## src/rtl/instr_fetch_unit.sv

```systemverilog
// instr_fetch_unit
//   Fetch stage feeding the controller/datapath of the single-cycle core.
//   Owns the PC, requests one instruction at a time from a variable-latency
//   instruction memory, holds it until the execute side consumes it, and
//   applies the execute side's redirect (i_pcsrc/i_pctarget) at consume time.
//
//   Ports:
//     i_clk, i_rst             clock, asynchronous active-high reset
//     o_imem_valid/i_imem_ready, o_imem_addr
//                              request channel (address = current PC)
//     i_imem_rvalid/i_imem_rdata
//                              response channel
//     o_instr_valid/i_instr_ready, o_instr, o_pc, o_pcplus4
//                              held instruction towards execute
//     o_op, o_funct3, o_funct7b5
//                              decode fields sliced from o_instr
//     i_pcsrc, i_pctarget      redirect, sampled only when consumed
//     o_misalign               (IFETCH_MISALIGN_TRAP_EN only) sticky trap flag
//
//   Build option: define IFETCH_MISALIGN_TRAP_EN to trap on a redirect to a
//   target whose bits [1:0] are non-zero; the unit then halts until reset.
module instr_fetch_unit #(
  parameter int unsigned     XLEN     = 32,
  parameter logic [XLEN-1:0] RESET_PC = '0
) (
  input  logic            i_clk,
  input  logic            i_rst,
  output logic            o_imem_valid,
  input  logic            i_imem_ready,
  output logic [XLEN-1:0] o_imem_addr,
  input  logic            i_imem_rvalid,
  input  logic [XLEN-1:0] i_imem_rdata,
  output logic            o_instr_valid,
  input  logic            i_instr_ready,
  output logic [XLEN-1:0] o_instr,
  output logic [6:0]      o_op,
  output logic [2:0]      o_funct3,
  output logic            o_funct7b5,
  output logic [XLEN-1:0] o_pc,
  output logic [XLEN-1:0] o_pcplus4,
`ifdef IFETCH_MISALIGN_TRAP_EN
  output logic            o_misalign,
`endif
  input  logic            i_pcsrc,
  input  logic [XLEN-1:0] i_pctarget
);

  localparam logic [XLEN-1:0] NOP = XLEN'(32'h0000_0013);

  typedef enum logic [1:0] {
    S_REQ  = 2'd0,
    S_WAIT = 2'd1,
    S_HOLD = 2'd2,
    S_HALT = 2'd3
  } state_t;

  state_t          state_q, state_d;
  logic [XLEN-1:0] pc_q, pc_d;
  logic [XLEN-1:0] instr_q, instr_d;
  logic [XLEN-1:0] instr_pc_q, instr_pc_d;
  logic            instr_valid_q, instr_valid_d;
`ifdef IFETCH_MISALIGN_TRAP_EN
  logic            misalign_q, misalign_d;
`endif

  always_ff @(posedge i_clk or posedge i_rst) begin
    if (i_rst) begin
      state_q       <= S_REQ;
      pc_q          <= RESET_PC;
      instr_q       <= NOP;
      instr_pc_q    <= RESET_PC;
      instr_valid_q <= 1'b0;
`ifdef IFETCH_MISALIGN_TRAP_EN
      misalign_q    <= 1'b0;
`endif
    end else begin
      state_q       <= state_d;
      pc_q          <= pc_d;
      instr_q       <= instr_d;
      instr_pc_q    <= instr_pc_d;
      instr_valid_q <= instr_valid_d;
`ifdef IFETCH_MISALIGN_TRAP_EN
      misalign_q    <= misalign_d;
`endif
    end
  end

  always_comb begin
    state_d       = state_q;
    pc_d          = pc_q;
    instr_d       = instr_q;
    instr_pc_d    = instr_pc_q;
    instr_valid_d = instr_valid_q;
`ifdef IFETCH_MISALIGN_TRAP_EN
    misalign_d    = misalign_q;
`endif
    case (state_q)
      S_REQ: begin
        if (i_imem_ready) state_d = S_WAIT;
      end
      S_WAIT: begin
        if (i_imem_rvalid) begin
          instr_d       = i_imem_rdata;
          instr_pc_d    = pc_q;
          instr_valid_d = 1'b1;
          state_d       = S_HOLD;
        end
      end
      S_HOLD: begin
        if (i_instr_ready) begin
          pc_d          = i_pcsrc ? i_pctarget : pc_q + XLEN'(4);
          instr_valid_d = 1'b0;
          state_d       = S_REQ;
`ifdef IFETCH_MISALIGN_TRAP_EN
          if (i_pcsrc && (i_pctarget[1:0] != 2'b00)) begin
            misalign_d = 1'b1;
            state_d    = S_HALT;
          end
`endif
        end
      end
`ifdef IFETCH_MISALIGN_TRAP_EN
      S_HALT: begin
        // Terminal until reset; pc_q keeps the offending target.
      end
`endif
      default: state_d = S_REQ;
    endcase
  end

  // State is already S_REQ during reset, so the request must be gated by
  // i_rst itself to stay low while reset is held.
  assign o_imem_valid  = (state_q == S_REQ) && !i_rst;
  assign o_imem_addr   = pc_q;
  assign o_instr_valid = instr_valid_q;
  assign o_instr       = instr_q;
  assign o_op          = instr_q[6:0];
  assign o_funct3      = instr_q[14:12];
  assign o_funct7b5    = instr_q[30];
  assign o_pc          = instr_pc_q;
  assign o_pcplus4     = instr_pc_q + XLEN'(4);
`ifdef IFETCH_MISALIGN_TRAP_EN
  assign o_misalign    = misalign_q;
`endif

endmodule

```

## config.mk

```make
export PLATFORM = ihp-sg13g2
export DESIGN_NAME = instr_fetch_unit
export DESIGN_NICKNAME = d
export VERILOG_FILES = /design/src/rtl/instr_fetch_unit.sv
export SDC_FILE = /design/constraint.sdc
export NUM_CORES = 1
export LEC_CHECK = 0
export ABC_CLOCK_PERIOD_IN_PS = 2300
export BUFFER_PORTS_ARGS = -buffer_cell sg13g2_buf_2
export CORE_MARGIN = 24
export CORE_UTILIZATION = 51
export CTS_CLUSTER_DIAMETER = 120
export DETAILED_ROUTE_END_ITERATION = 8
export GPL_TIMING_DRIVEN = 0
export PLACE_DENSITY = 0.87
export SYNTH_ARGS = -nofsm -noshare
export SYNTH_HDL_FRONTEND = slang
export SYNTH_SLANG_ARGS = --single-unit
```

## constraint.sdc

```tcl
create_clock -name i_clk -period 2.3 [get_ports i_clk]
set_clock_uncertainty 0.05 [all_clocks]
set_input_delay 0 -clock i_clk [delete_from_list [all_inputs] [get_ports i_clk]]
set_output_delay 0 -clock i_clk [all_outputs]
set_load 0.02 [all_outputs]
```

==> results of run 1 <==
-- final cells by class --
class	count	area, um^2
clock inverters	13	70.8
multi-input cells	357	3990
flip-flops and latches	99	4850
clock buffers	17	392
plain buffers	49	392
repair buffers	322	3350
fillers	750	4740
inverters	22	120
-- state kept, by name, summed over array words and instances, names as in the netlist --
name	count
o_instr	32
o_imem_addr	32
o_instr_valid	1
state_q	2
o_pc	32
-- layer usage --
metal   GRT usage, %  vias up  wire [um]
Metal1             -     2611          -
Metal2          30.4     2689      14900
Metal3          16.8      366      12300
Metal4          1.20       14       2620
Metal5             0        -         98
-- cells in the mapped netlist (3+ instances only) --
cell type / number
sg13g2_dfrbpq_1: 99
sg13g2_o21ai_1: 51
sg13g2_mux2_1: 50
sg13g2_nand2_1: 45
sg13g2_buf_1: 43
sg13g2_nand3_1: 28
sg13g2_inv_1: 22
sg13g2_xnor2_1: 21
sg13g2_nor2_1: 19
sg13g2_a22oi_1: 16
sg13g2_nand4_1: 16
sg13g2_nand2b_1: 13
sg13g2_nor3_1: 13
sg13g2_a21oi_1: 12
sg13g2_and2_1: 11
sg13g2_and3_1: 11
sg13g2_and4_1: 9
sg13g2_xor2_1: 8
sg13g2_a21o_1: 6
sg13g2_nor4_1: 5
sg13g2_nor2b_1: 4
sg13g2_or2_1: 4
sg13g2_a221oi_1: 3
sg13g2_buf_2: 3
sg13g2_nand3b_1: 3
sg13g2_or4_1: 3
-- what timing repair did --
action / CTS / global route
hold endpoints to repair: 69 / 0
setup endpoints to repair: 0 / 0
hold buffers: 70 / 0
-- metrics by stage --
step | worst slack [ns] | util [%] | power (mW) | setup TNS, ns
6_report | 0.450 | 73.5 | 8.09 | 0
5_1_grt | 0.325 | 73.5 | 8.43 | 0
4_1_cts | 0.464 | 73.5 | 8.01 | 0
3_5_place_dp | 0.557 | 64.5 | 6.92 | 0
3_3_place_gp | -0.253 | 62.8 | 6.77 | -23.40
2_1_floorplan | 0.337 | - | 5.48 | 0
-- power by group through the flow --
stage | clock network, mW | registers [mW] | logic, mW
after floorplan | 0 | 4.22 | 1.26
after global placement | 0 | 3.90 | 2.87
after detailed placement | 0 | 3.94 | 2.98
after CTS | 0.992 | 3.91 | 3.10
after global routing | 1.06 | 4.02 | 3.35
final | 0.999 | 3.94 | 3.15
-- kinds of logic after synthesis --
| logic type | count (synthesis) |
|---|---|
| AO/OA/AOI/OAI | 88 |
| AND/OR/NAND/NOR | 190 |
| buffers and inverters | 71 |
| flip-flops | 99 |
| multiplexers | 50 |
| XOR/XNOR | 29 |
-- worst min-delay path, cell delays in order --
cell and delay, ns:
sg13g2_buf_2 0.06, sg13g2_buf_1 0.10, sg13g2_nor3_1 0.06, sg13g2_nand3b_1 0.06
sg13g2_nand3_1 0.08
-- final timing paths --
| path | depth (start not counted) | endpoint | startpoint |
|---|---|---|---|
| setup / recovery | 7 | o_imem_addr[14] | o_imem_addr[2] |
| max in group asynchronous | 7 | o_imem_addr[0] | i_rst |
| min in group asynchronous | 4 | state_q[1] | i_rst |
| hold / removal | 5 | o_imem_addr[22] | i_pcsrc |
| hold reg to reg | 2 | o_instr[1] | o_instr[1] |
| setup reg to reg | 7 | o_imem_addr[14] | o_imem_addr[2] |
==> metrics.yaml, run 1 <==
worst_setup_path:
  timing.critical_path.fanout_max: 8
  worstPathArrival_ns: 2.00
  critical_path_required_ns: 2.45
  worstPathCellList: "buf_4, buf_1, nand4_1, nor4_1, a22oi_1, dlygate4sd3_1, o21ai_1"
  critPathCaptureType: "register"
  cp.buffers_inverters: 3
  critPathKind: "register to register"
  timing.critical_path.from_type: "register"
  crit_slowest_cell: "sg13g2_dlygate4sd3_1"
  cp_top_family: "buffers and inverters"
  critPathMaxStageDelay_ns: 0.41
  reg2reg_slack_ns: 0.45
global_route:
  first_global_vias: 5517
  antenna_found_initial: 0
  grt_ovf: 0
  gr-usage-all-layers_pct: 11.7
  grt_max_degree: 17
  grt_pass1_wl_mm: 43.5
pwr:
  power_density_nw_per_um2: 615
  power.net_switching_mw: 2.81
  seqPwrFrac_pct: 48.7
  pwr-share-comb_pct: 39.0
  power.static_leakage_nw: 415
  irDropWorstVdd_mv: 8.28
  power.internal_mw: 5.28
  netSwitchingFraction_pct: 34.7
  power.clock.fraction_pct: 12.3
cts:
  clock_h_tree_levels: 4
  tritoncts_clock_tree: "done"
  insertion_delay_ns: 0.34
  post_cts.repair.setup_buffers: 0
  clkSinkCount: 99
  number_of_clock_buffers_inserted_by_tritoncts: 17
  cts_max_path_buffers: 2
  clk_pin_slew_ns: 0.04
  cts_resized: 0
  clk_root_buffer_cell: "sg13g2_buf_4"
detailed_routing:
  route.detailed.drc: 0
  avgViaCountPerCell: 6.46
  drt-pass1-iter-count: 5
  detail_route.iter0.violations: 582
  ant_nets: 0
  detail_route.wirelength_mm: 29.9
  vias: 5680
  routedWlPerCell_um: 34.0
synthesis:
  ys_ff_latch: 99
  synthFlopType: "sg13g2_dfrbpq_1"
  syn_nets: 597
  post_synthesis_share_of_cell_area_spent_on_and_or_nand_and_nor_gates_pct: 19.2
  yosys.area.top_type_share_pct: 51.9
  syn-mean-instance-area_um2: 17.7
  synth.yosys.seq_area_share_pct: 51.9
  synth_area_leaders: "sg13g2_dfrbpq_1, sg13g2_mux2_1, sg13g2_o21ai_1, sg13g2_nand2_1, sg13g2_buf_1"
  synth_comb_area_leader: "simple AND/OR/NAND/NOR gates"
  post_synthesis_cell_type_count: 32
  post_synth_inst_count: 527
  yosys.area.top_type: "sg13g2_dfrbpq_1"
  synthesis.area_um2: 9350
  share_of_the_synthesized_netlist_area_taken_by_xor_and_xnor_gates_pct: 4.50
  synth_mux_area_share_pct: 9.71
  synth-compound-area-share_pct: 9.25
  synth-warning-count: 1
timing:
  max_slew.worst_pin.slew_ns: 0.366
  report.final.setup_viol: 0
  final.period_utilization_pct: 80.4
  finalMaxSlewViolations: 0
  finalHoldViolCount: 0
  max_fanout_violation_count: 1
  grt_setup_unrepaired: "no"
  timing.hold.ws_ns: 0.0169
  maxClockFrequency_mhz: 541
  slew-limit-headroom_pct: 85.4
  layout_min_cycle_time_ns: 1.85
worst_hold_path:
  worst_hold_path_type: "input pin to register"
floorplanning:
  design.die.area_um2: 33600
  n_tap_cell: 0
  height_of_the_die_um: 183
  core_region_area_um2: 17900
  num_rows: 35
  boundary_pin_count: 211
  initial_core_utilization_pct: 52.2
  die_w_um: 183
placement:
  postPlaceCellArea_um2: 11600
  finalWeightedCongestion: 0.618
  count_of_input_and_output_buffers: 210
  half_perimeter_wire_length_after_detailed_placement_mm: 22.0
  place.detailed.instances: 779
cells_and_area:
  syn2layout_area_growth_pct: 40.8
  drive_gt1_share_pct: 27.0
  layout_commonest_cell: "sg13g2_buf_2"
  number_of_nets_in_the_layout: 938
  fin_area_um2: 13200
  mostFrequentLayoutCells: "sg13g2_buf_2, sg13g2_dfrbpq_1, sg13g2_buf_1, sg13g2_dlygate4sd3_1, sg13g2_o21ai_1"
  final_cell_count_no_fill: 879
  insertedDiodeCount: 0
outcome:
  run_status: "complete, but fails checks"
  violations: "fanout limit"
job:
  cap_viol_max_count: 0
No activity file was read; power rests on OpenSTA's default activity.
==> run 2, diff against run 1 <==
--- a/config.mk
+++ b/config.mk
@@ -5,10 +5,11 @@
 export SDC_FILE = /design/constraint.sdc
 export NUM_CORES = 1
 export LEC_CHECK = 0
-export ABC_CLOCK_PERIOD_IN_PS = 2300
+export ABC_AREA = 1
+export ABC_CLOCK_PERIOD_IN_PS = 1900
 export BUFFER_PORTS_ARGS = -buffer_cell sg13g2_buf_2
 export CORE_MARGIN = 24
-export CORE_UTILIZATION = 51
+export CORE_UTILIZATION = 50
 export CTS_CLUSTER_DIAMETER = 120
 export DETAILED_ROUTE_END_ITERATION = 8
 export GPL_TIMING_DRIVEN = 0
==> constraint.sdc (replaced) <==
create_clock -name i_clk -period 1.9 [get_ports i_clk]
set_clock_uncertainty 0.05 [all_clocks]
set_input_delay 0 -clock i_clk [delete_from_list [all_inputs] [get_ports i_clk]]
set_output_delay 0 -clock i_clk [all_outputs]
set_load 0.02 [all_outputs]
==> run 2 against run 1 <==
The flow finishes with violations (fanout limit, setup timing). Wire length increased by 13%. Critical endpoint is now o_pcplus4[30]. Sequential power increased by 19%. Combinational power increased by 23%. Total power increased by 21%. Critical path depth increased by 18. Area after synthesis decreased by 7.0%. Flip-flop and latch count unchanged. Cell count increased by 9.9%. Cell area increased by 2.3%. Sequential share of layout area decreased by 0.75 points.
==> metrics.yaml, run 2 <==
pwr:
  power_mw: 9.78  # +21%
  power_density_nw_per_um2: 727  # +18%
  power.static_leakage_nw: 353  # -15%
  netSwitchingFraction_pct: 35.1  # +0.36 points
  power.net_switching_mw: 3.43  # +22%
  seqPwrFrac_pct: 47.8  # -0.9 points
  pwr-share-comb_pct: 39.5  # +0.5 points
  power.internal_mw: 6.35  # +20%
  irDropWorstVdd_mv: 8.95  # +8.0%
  power.clock.fraction_pct: 12.7  # +0.4 points
synthesis:
  yosys.area.top_type_share_pct: 55.8  # +3.9 points
  synthesis.area_um2: 8690  # -7.0%
  post_synthesis_cell_type_count: 23  # -28%
  synth_area_leaders: "sg13g2_dfrbpq_1, sg13g2_nand2_1, sg13g2_mux2_1, sg13g2_o21ai_1, sg13g2_nand3_1"
  ys_ff_latch: 99  # unchanged
  syn-mean-instance-area_um2: 16.9  # -4.7%
  post_synth_inst_count: 514  # -2.5%
  synthFlopType: "sg13g2_dfrbpq_1"
  synth_top_cells_by_count: "sg13g2_nand2_1, sg13g2_dfrbpq_1, sg13g2_inv_1, sg13g2_o21ai_1, sg13g2_nand3_1"
  synth.yosys.seq_area_share_pct: 55.8  # +3.9 points
  syn_nets: 584  # -2.2%
  synth-warning-count: 1  # unchanged
  yosys.area.top_type: "sg13g2_dfrbpq_1"
  synth.most_common_cell: "sg13g2_nand2_1"
worst_setup_path:
  critical-path-top-cell-by-count: "sg13g2_nand2_2"
  timing.critical_path.from_type: "register"
  worstPathArrival_ns: 2.91  # +0.91 ns
  cp_top_family: "simple AND/OR/NAND/NOR gates"
  timing.critical_path.fanout_max: 6  # -2
  crit_slowest_cell: "sg13g2_nand4_1"
  critPathMaxStageDelay_ns: 0.21  # -0.20 ns
  cp.buffers_inverters: 1  # -2
  critPathCaptureType: "output port"
  reg2reg_slack_ns: -0.54  # -0.99 ns
  critPathKind: "register to output port"
  critical_path_required_ns: 1.85  # -0.60 ns
timing:
  slew-limit-headroom_pct: 87.9  # +2.5 points
  finalSetupTns_ns: -14.89  # -14.89 ns
  report.final.setup_viol: 27  # +27
  grt_setup_unrepaired: "yes"
  layout_min_cycle_time_ns: 2.96
  finalHoldViolCount: 0  # unchanged
  finalMaxSlewViolations: 0  # unchanged
  timing.hold.ws_ns: 0.0320  # +0.0151 ns
  final.period_utilization_pct: 156
  max_slew.worst_pin.slew_ns: 0.304  # -0.0620 ns
  max_fanout_violation_count: 1  # unchanged
  setup_ws_ns: -1.06  # -1.51 ns
  maxClockFrequency_mhz: 338
detailed_routing:
  ant_nets: 0  # unchanged
  routedWlPerCell_um: 35.0  # +3.0%
  drt-pass1-iter-count: 4  # -1
  route.detailed.drc: 0  # unchanged
  avgViaCountPerCell: 6.21  # -3.8%
  detail_route.wirelength_mm: 33.9  # +13%
  detail_route.iter0.violations: 617  # +6.0%
  vias: 6003  # +5.7%
job:
  cap_viol_max_count: 0  # unchanged
cts:
  cts_max_path_buffers: 2  # unchanged
  clk_root_buffer_cell: "sg13g2_buf_4"
  clk_pin_slew_ns: 0.04  # about the same
  number_of_clock_buffers_inserted_by_tritoncts: 17  # unchanged
  insertion_delay_ns: 0.34  # about the same
  tritoncts_clock_tree: "done"
  clkSinkCount: 99  # unchanged
  clock_h_tree_levels: 4  # unchanged
cells_and_area:
  mostFrequentLayoutCells: "sg13g2_buf_2, sg13g2_buf_1, sg13g2_nand2_1, sg13g2_dfrbpq_1, sg13g2_dlygate4sd3_1"
  insertedDiodeCount: 0  # unchanged
  finish.utilization_pct: 79.7  # +6.2 points
  number_of_nets_in_the_layout: 1025  # +9.3%
  drive_gt1_share_pct: 30.4  # +3.5 points
  syn2layout_area_growth_pct: 54.9
  fin_area_um2: 13500  # +2.3%
  layout_commonest_cell: "sg13g2_buf_2"
floorplanning:
  n_tap_cell: 0  # unchanged
  core_region_area_um2: 16900  # -5.6%
  height_of_the_die_um: 180  # -1.9%
  design.die.area_um2: 32300  # -3.8%
  num_rows: 34  # -2.9%
  initial_core_utilization_pct: 51.4  # -0.77 points
  die_w_um: 180  # -1.9%
  boundary_pin_count: 211  # unchanged
outcome:
  run_status: "complete, but fails checks"
  violations: "fanout limit, setup timing"
worst_hold_path:
  worst_hold_path_type: "input pin to register"
global_route:
  grt_ovf: 0  # unchanged
  grt_pass1_wl_mm: 45.2  # +4.1%
  gr-usage-all-layers_pct: 12.9  # +1.2 points
  antenna_found_initial: 0  # unchanged
  first_global_vias: 5633  # +2.1%
  grt_max_degree: 17  # unchanged
placement:
  count_of_input_and_output_buffers: 210  # unchanged
  finalWeightedCongestion: 0.597  # -3.4%
  postPlaceCellArea_um2: 10900  # -5.5%
  half_perimeter_wire_length_after_detailed_placement_mm: 19.6  # -11%
run 2: cell type report:
type / instances / area (um^2)
Timing Repair Buffer: 422 / 4210
Inverter: 60 / 336
Clock buffer: 17 / 392
Fill cell: 572 / 3440
Clock inverter: 13 / 70.8
Buffer: 34 / 249
Sequential cell: 99 / 4860
Multi-Input combinational cell: 321 / 3350
run 2: path summary, 6_finish.rpt:
| kind | depth (start not counted) | end | startpoint |
|---|---|---|---|
| min in group asynchronous | 4 | o_pc[26] | i_rst |
| worst min-delay path | 5 | o_pc[16] | i_imem_rvalid |
| max in group asynchronous | 7 | o_instr[30] | i_rst |
| worst max-delay path | 25 | o_pcplus4[30] | o_pc[3] |
| worst max register to register | 17 | o_imem_addr[30] | o_imem_addr[3] |
| worst min register to register | 2 | o_pc[21] | o_pc[21] |
run 2: metrics by stage:
| stage | setup WS (ns) | std cells |
|---|---|---|
| 5_1_grt | -1.31 | 966 |
| 3_3_place_gp | -0.813 | 724 |
| 2_1_floorplan | -0.436 | 514 |
| 4_1_cts | -0.752 | 972 |
| 6_report | -1.06 | 966 |
| 3_5_place_dp | -0.995 | 761 |
run 2: cells by family (layout without fill, tap and decap cells):
group | after synthesis | after routing | synth area share, %
and+or+nand+nor | 193 | 193 | 18.6
buffers and inverters | 94 | 546 | 6.62
xor gates and xnor gates | 26 | 26 | 4.34
AOI/OAI and AO/OA | 70 | 70 | 7.96
DFF | 99 | 99 | 55.8
muxes | 32 | 32 | 6.70
run 2: per-layer routing:
metal	vias up	global-route usage, %	wire length (um)
Metal5	-	0	9
Metal4	4	2.03	3770
Metal3	439	17.2	13100
Metal2	2908	34.6	16900
Metal1	2652	-	-
run 2: worst register-to-register path, stage delays in order (launching register included):
cell and delay (ns):
sg13g2_dfrbpq_2 0.21, sg13g2_nand3_1 0.12, sg13g2_nor3_2 0.10, sg13g2_nand4_1 0.19
sg13g2_buf_2 0.14, sg13g2_nor3_2 0.11, sg13g2_nand4_1 0.17, sg13g2_nor3_2 0.13
sg13g2_nand4_1 0.14, sg13g2_buf_2 0.12, sg13g2_nor3_2 0.10, sg13g2_nand4_1 0.11
sg13g2_buf_2 0.12, sg13g2_nor3_2 0.15, sg13g2_nand3_1 0.15, sg13g2_buf_1 0.10
sg13g2_nand3_1 0.04, sg13g2_nand2_1 0.05
run 2: power by group through the flow:
stage,Clock (mW),Combinational (mW),Sequential [mW]
after global routing,1.32,4.10,4.74
after detailed placement,0,3.33,4.62
after floorplan,0,1.42,4.99
after global placement,0,3.21,4.57
final,1.25,3.86,4.67
after CTS,1.21,3.59,4.58
run 2: what timing repair did:
action / 4_1_cts / 5_1_grt
hold buffers: 75 / 0
setup endpoints to repair: 29 / 42
pin swaps: 22 / 18
setup buffers: 132 / 80
endpoints found under the hold margin: 68 / 0
gates resized for setup: 18 / 18
==> run 3, diff against run 2 <==
--- a/config.mk
+++ b/config.mk
@@ -13,7 +13,7 @@
 export CTS_CLUSTER_DIAMETER = 120
 export DETAILED_ROUTE_END_ITERATION = 8
 export GPL_TIMING_DRIVEN = 0
-export PLACE_DENSITY = 0.87
+export PLACE_DENSITY = 0.8
 export SYNTH_ARGS = -nofsm -noshare
 export SYNTH_HDL_FRONTEND = slang
 export SYNTH_SLANG_ARGS = --single-unit
==> run 3 against run 2 <==
The flow still finishes with violations (fanout limit, setup timing). Global-route usage rose by 0.77 points. Wire length shrank 4.8%. Critical path depth is 6 higher. Worst setup slack gained 0.059 ns. Largest cell class unchanged.
==> metrics.yaml, run 3 (same netlist as run 2, synthesis figures left out) <==
worst_setup_path:
  timing.critical_path.from_type: "register"
  crit_slowest_cell: "sg13g2_dfrbpq_2"
  critPathMaxStageDelay_ns: 0.20  # about the same
  critPathCaptureType: "output port"
  critical-path-top-cell-by-count: "sg13g2_buf_1"
  timing.critical_path.fanout_max: 2  # -4
  critical_path_required_ns: 1.85  # about the same
  worstPathArrival_ns: 2.85  # -0.06 ns
  critPathKind: "register to output port"
  reg2regPathDepth: 17  # unchanged
pwr:
  power_density_nw_per_um2: 709  # -2.4%
  irDropWorstVdd_mv: 12.0  # +34%
  power.static_leakage_nw: 334  # -5.4%
floorplanning:
  die_w_um: 180  # unchanged
  boundary_pin_count: 211  # unchanged
  n_tap_cell: 0  # unchanged
  design.die.area_um2: 32300  # unchanged
  core_region_area_um2: 16900  # unchanged
  num_rows: 34  # unchanged
  height_of_the_die_um: 180  # unchanged
  initial_core_utilization_pct: 51.4  # unchanged
detailed_routing:
  detail_route.wirelength_mm: 32.2  # -4.8%
  drt-pass1-iter-count: 5  # +1
  detail_route.iter0.violations: 452  # -27%
  avgViaCountPerCell: 5.94  # -4.4%
  routedWlPerCell_um: 32.5  # -7.2%
  route.detailed.drc: 0  # unchanged
  vias: 5879  # -2.1%
  ant_nets: 0  # unchanged
placement:
  finalWeightedCongestion: 0.595  # -0.45%
  half_perimeter_wire_length_after_detailed_placement_mm: 19.4  # -0.88%
  count_of_input_and_output_buffers: 210  # unchanged
global_route:
  grt_max_degree: 17  # unchanged
  gr-usage-all-layers_pct: 13.7  # +0.77 points
  antenna_found_initial: 0  # unchanged
  first_global_vias: 6089  # +8.1%
  grt_ovf: 0  # unchanged
  grt_pass1_wl_mm: 48.3  # +6.8%
cells_and_area:
  total_area_of_multi_input_combinational_cells_um2: 3380  # +0.87%
  sequential_cell_area_um2: 4860  # about the same
  number_of_nets_in_the_layout: 1049  # +2.3%
  insertedDiodeCount: 0  # unchanged
  mostFrequentLayoutCells: "sg13g2_buf_2, sg13g2_buf_1, sg13g2_nand2_1, sg13g2_dfrbpq_1, sg13g2_dlygate4sd3_1"
  drive_gt1_share_pct: 31.4  # +0.98 points
  syn2layout_area_growth_pct: 57.6
  layout_commonest_cell: "sg13g2_buf_2"
  num-fill-cells: 616  # +7.7%
  finish.utilization_pct: 81.1  # +1.4 points
timing:
  maxClockFrequency_mhz: 345  # +2.0%
  layout_min_cycle_time_ns: 2.90  # -0.0587 ns
  max_slew.worst_pin.slew_ns: 0.263  # -0.0410 ns
  report.final.setup_viol: 28  # +3.7%
  finalHoldViolCount: 0  # unchanged
  slew-limit-headroom_pct: 89.5  # +1.6 points
  final.period_utilization_pct: 153  # -3.1 points
  grt_setup_unrepaired: "yes"
  timing.hold.ws_ns: 0.0852  # +0.0532 ns
  finalMaxSlewViolations: 0  # unchanged
  max_fanout_violation_count: 1  # unchanged
  setup_ws_ns: -1.00  # +0.0587 ns
cts:
  clock_h_tree_levels: 4  # unchanged
  cts_max_path_buffers: 2  # unchanged
  tritoncts_clock_tree: "done"
  clk_root_buffer_cell: "sg13g2_buf_4"
  clk_pin_slew_ns: 0.04  # about the same
  insertion_delay_ns: 0.34  # about the same
  clkSinkCount: 99  # unchanged
  number_of_clock_buffers_inserted_by_tritoncts: 17  # unchanged
outcome:
  run_status: "complete, but fails checks"
  violations: "fanout limit, setup timing"
job:
  cap_viol_max_count: 0  # unchanged
worst_hold_path:
  worst_hold_path_type: "input pin to register"
  hold_depth: 5  # unchanged
==> run 3: cell types whose count changed in the layout (fill, tap and decap cells not counted), moves of 2 or more <==
cell	before	now
sg13g2_buf_1	154	174
sg13g2_nand2_1	98	94
sg13g2_nand2_2	18	22
sg13g2_buf_2	223	226
sg13g2_inv_1	68	65
sg13g2_nor2_1	9	6
sg13g2_nor2_2	3	6
sg13g2_inv_2	5	7
==> run 3: layout make-up <==
type                            instances  area share [%]
Clock buffer                           17            2.86
Inverter                               60            2.52
Timing Repair Buffer                  446            32.2
Multi-Input combinational cell        321            24.6
Clock inverter                         13           0.516
Buffer                                 34            1.81
Sequential cell                        99            35.5
==> run 3: critical path, delay by kind of cell, from the launching register on <==
kind / cells / cell delay (ns)
xor+xnor: 1 / 0.10
buf+inv: 17 / 1.25
flops: 1 / 0.20
simple gates: 13 / 0.94
==> run 3: timing repair <==
action	4_1_cts	5_1_grt
hold buffers	74	0
hold endpoints to repair	69	0
resized for setup	19	40
pin swaps	22	18
endpoints found under the setup margin	29	45
setup buffers	223	47
==> run 3: power breakdown <==
part	total, mW	switching (mW)	internal (mW)
combinational	3.82	2.20	1.62
clock	1.24	0.585	0.657
sequential	4.66	0.567	4.09
==> run 3: worst paths after layout <==
check                               startpoint               to  slack, ns
worst max-delay path                   o_pc[2]    o_pcplus4[16]      -1.00
worst min-delay path             i_imem_rvalid         o_pc[14]       0.09
worst max register to register  o_imem_addr[2]  o_imem_addr[30]      -0.52
worst min register to register        o_pc[21]         o_pc[21]       0.26
max in group asynchronous                i_rst          o_pc[1]       0.66
min in group asynchronous                i_rst         o_pc[26]       0.40
==> run 3: routing by layer <==
metal	GRT usage [%]	part of all wire (%)	vias up	wire (um)
Metal3	18.5	41	372	13100
Metal4	1.82	8.7	2	2790
Metal2	36.6	51	2797	16300
Metal5	0	0.016	-	5
Metal1	-	-	2708	-
==> run 3: stage by stage <==
stage               cells  power (mW)  setup WS [ns]  TNS, ns  area [um^2]
finish                990        9.72          -1.00   -14.73        13700
global route          990        10.1          -1.21   -19.90        13700
CTS                  1081        9.48         -0.736   -17.34        14200
detailed placement    762        7.95         -0.930   -13.44        10900
global placement      724        7.79         -0.827   -11.32        10700
floorplan             514        6.41         -0.436    -4.90         8750
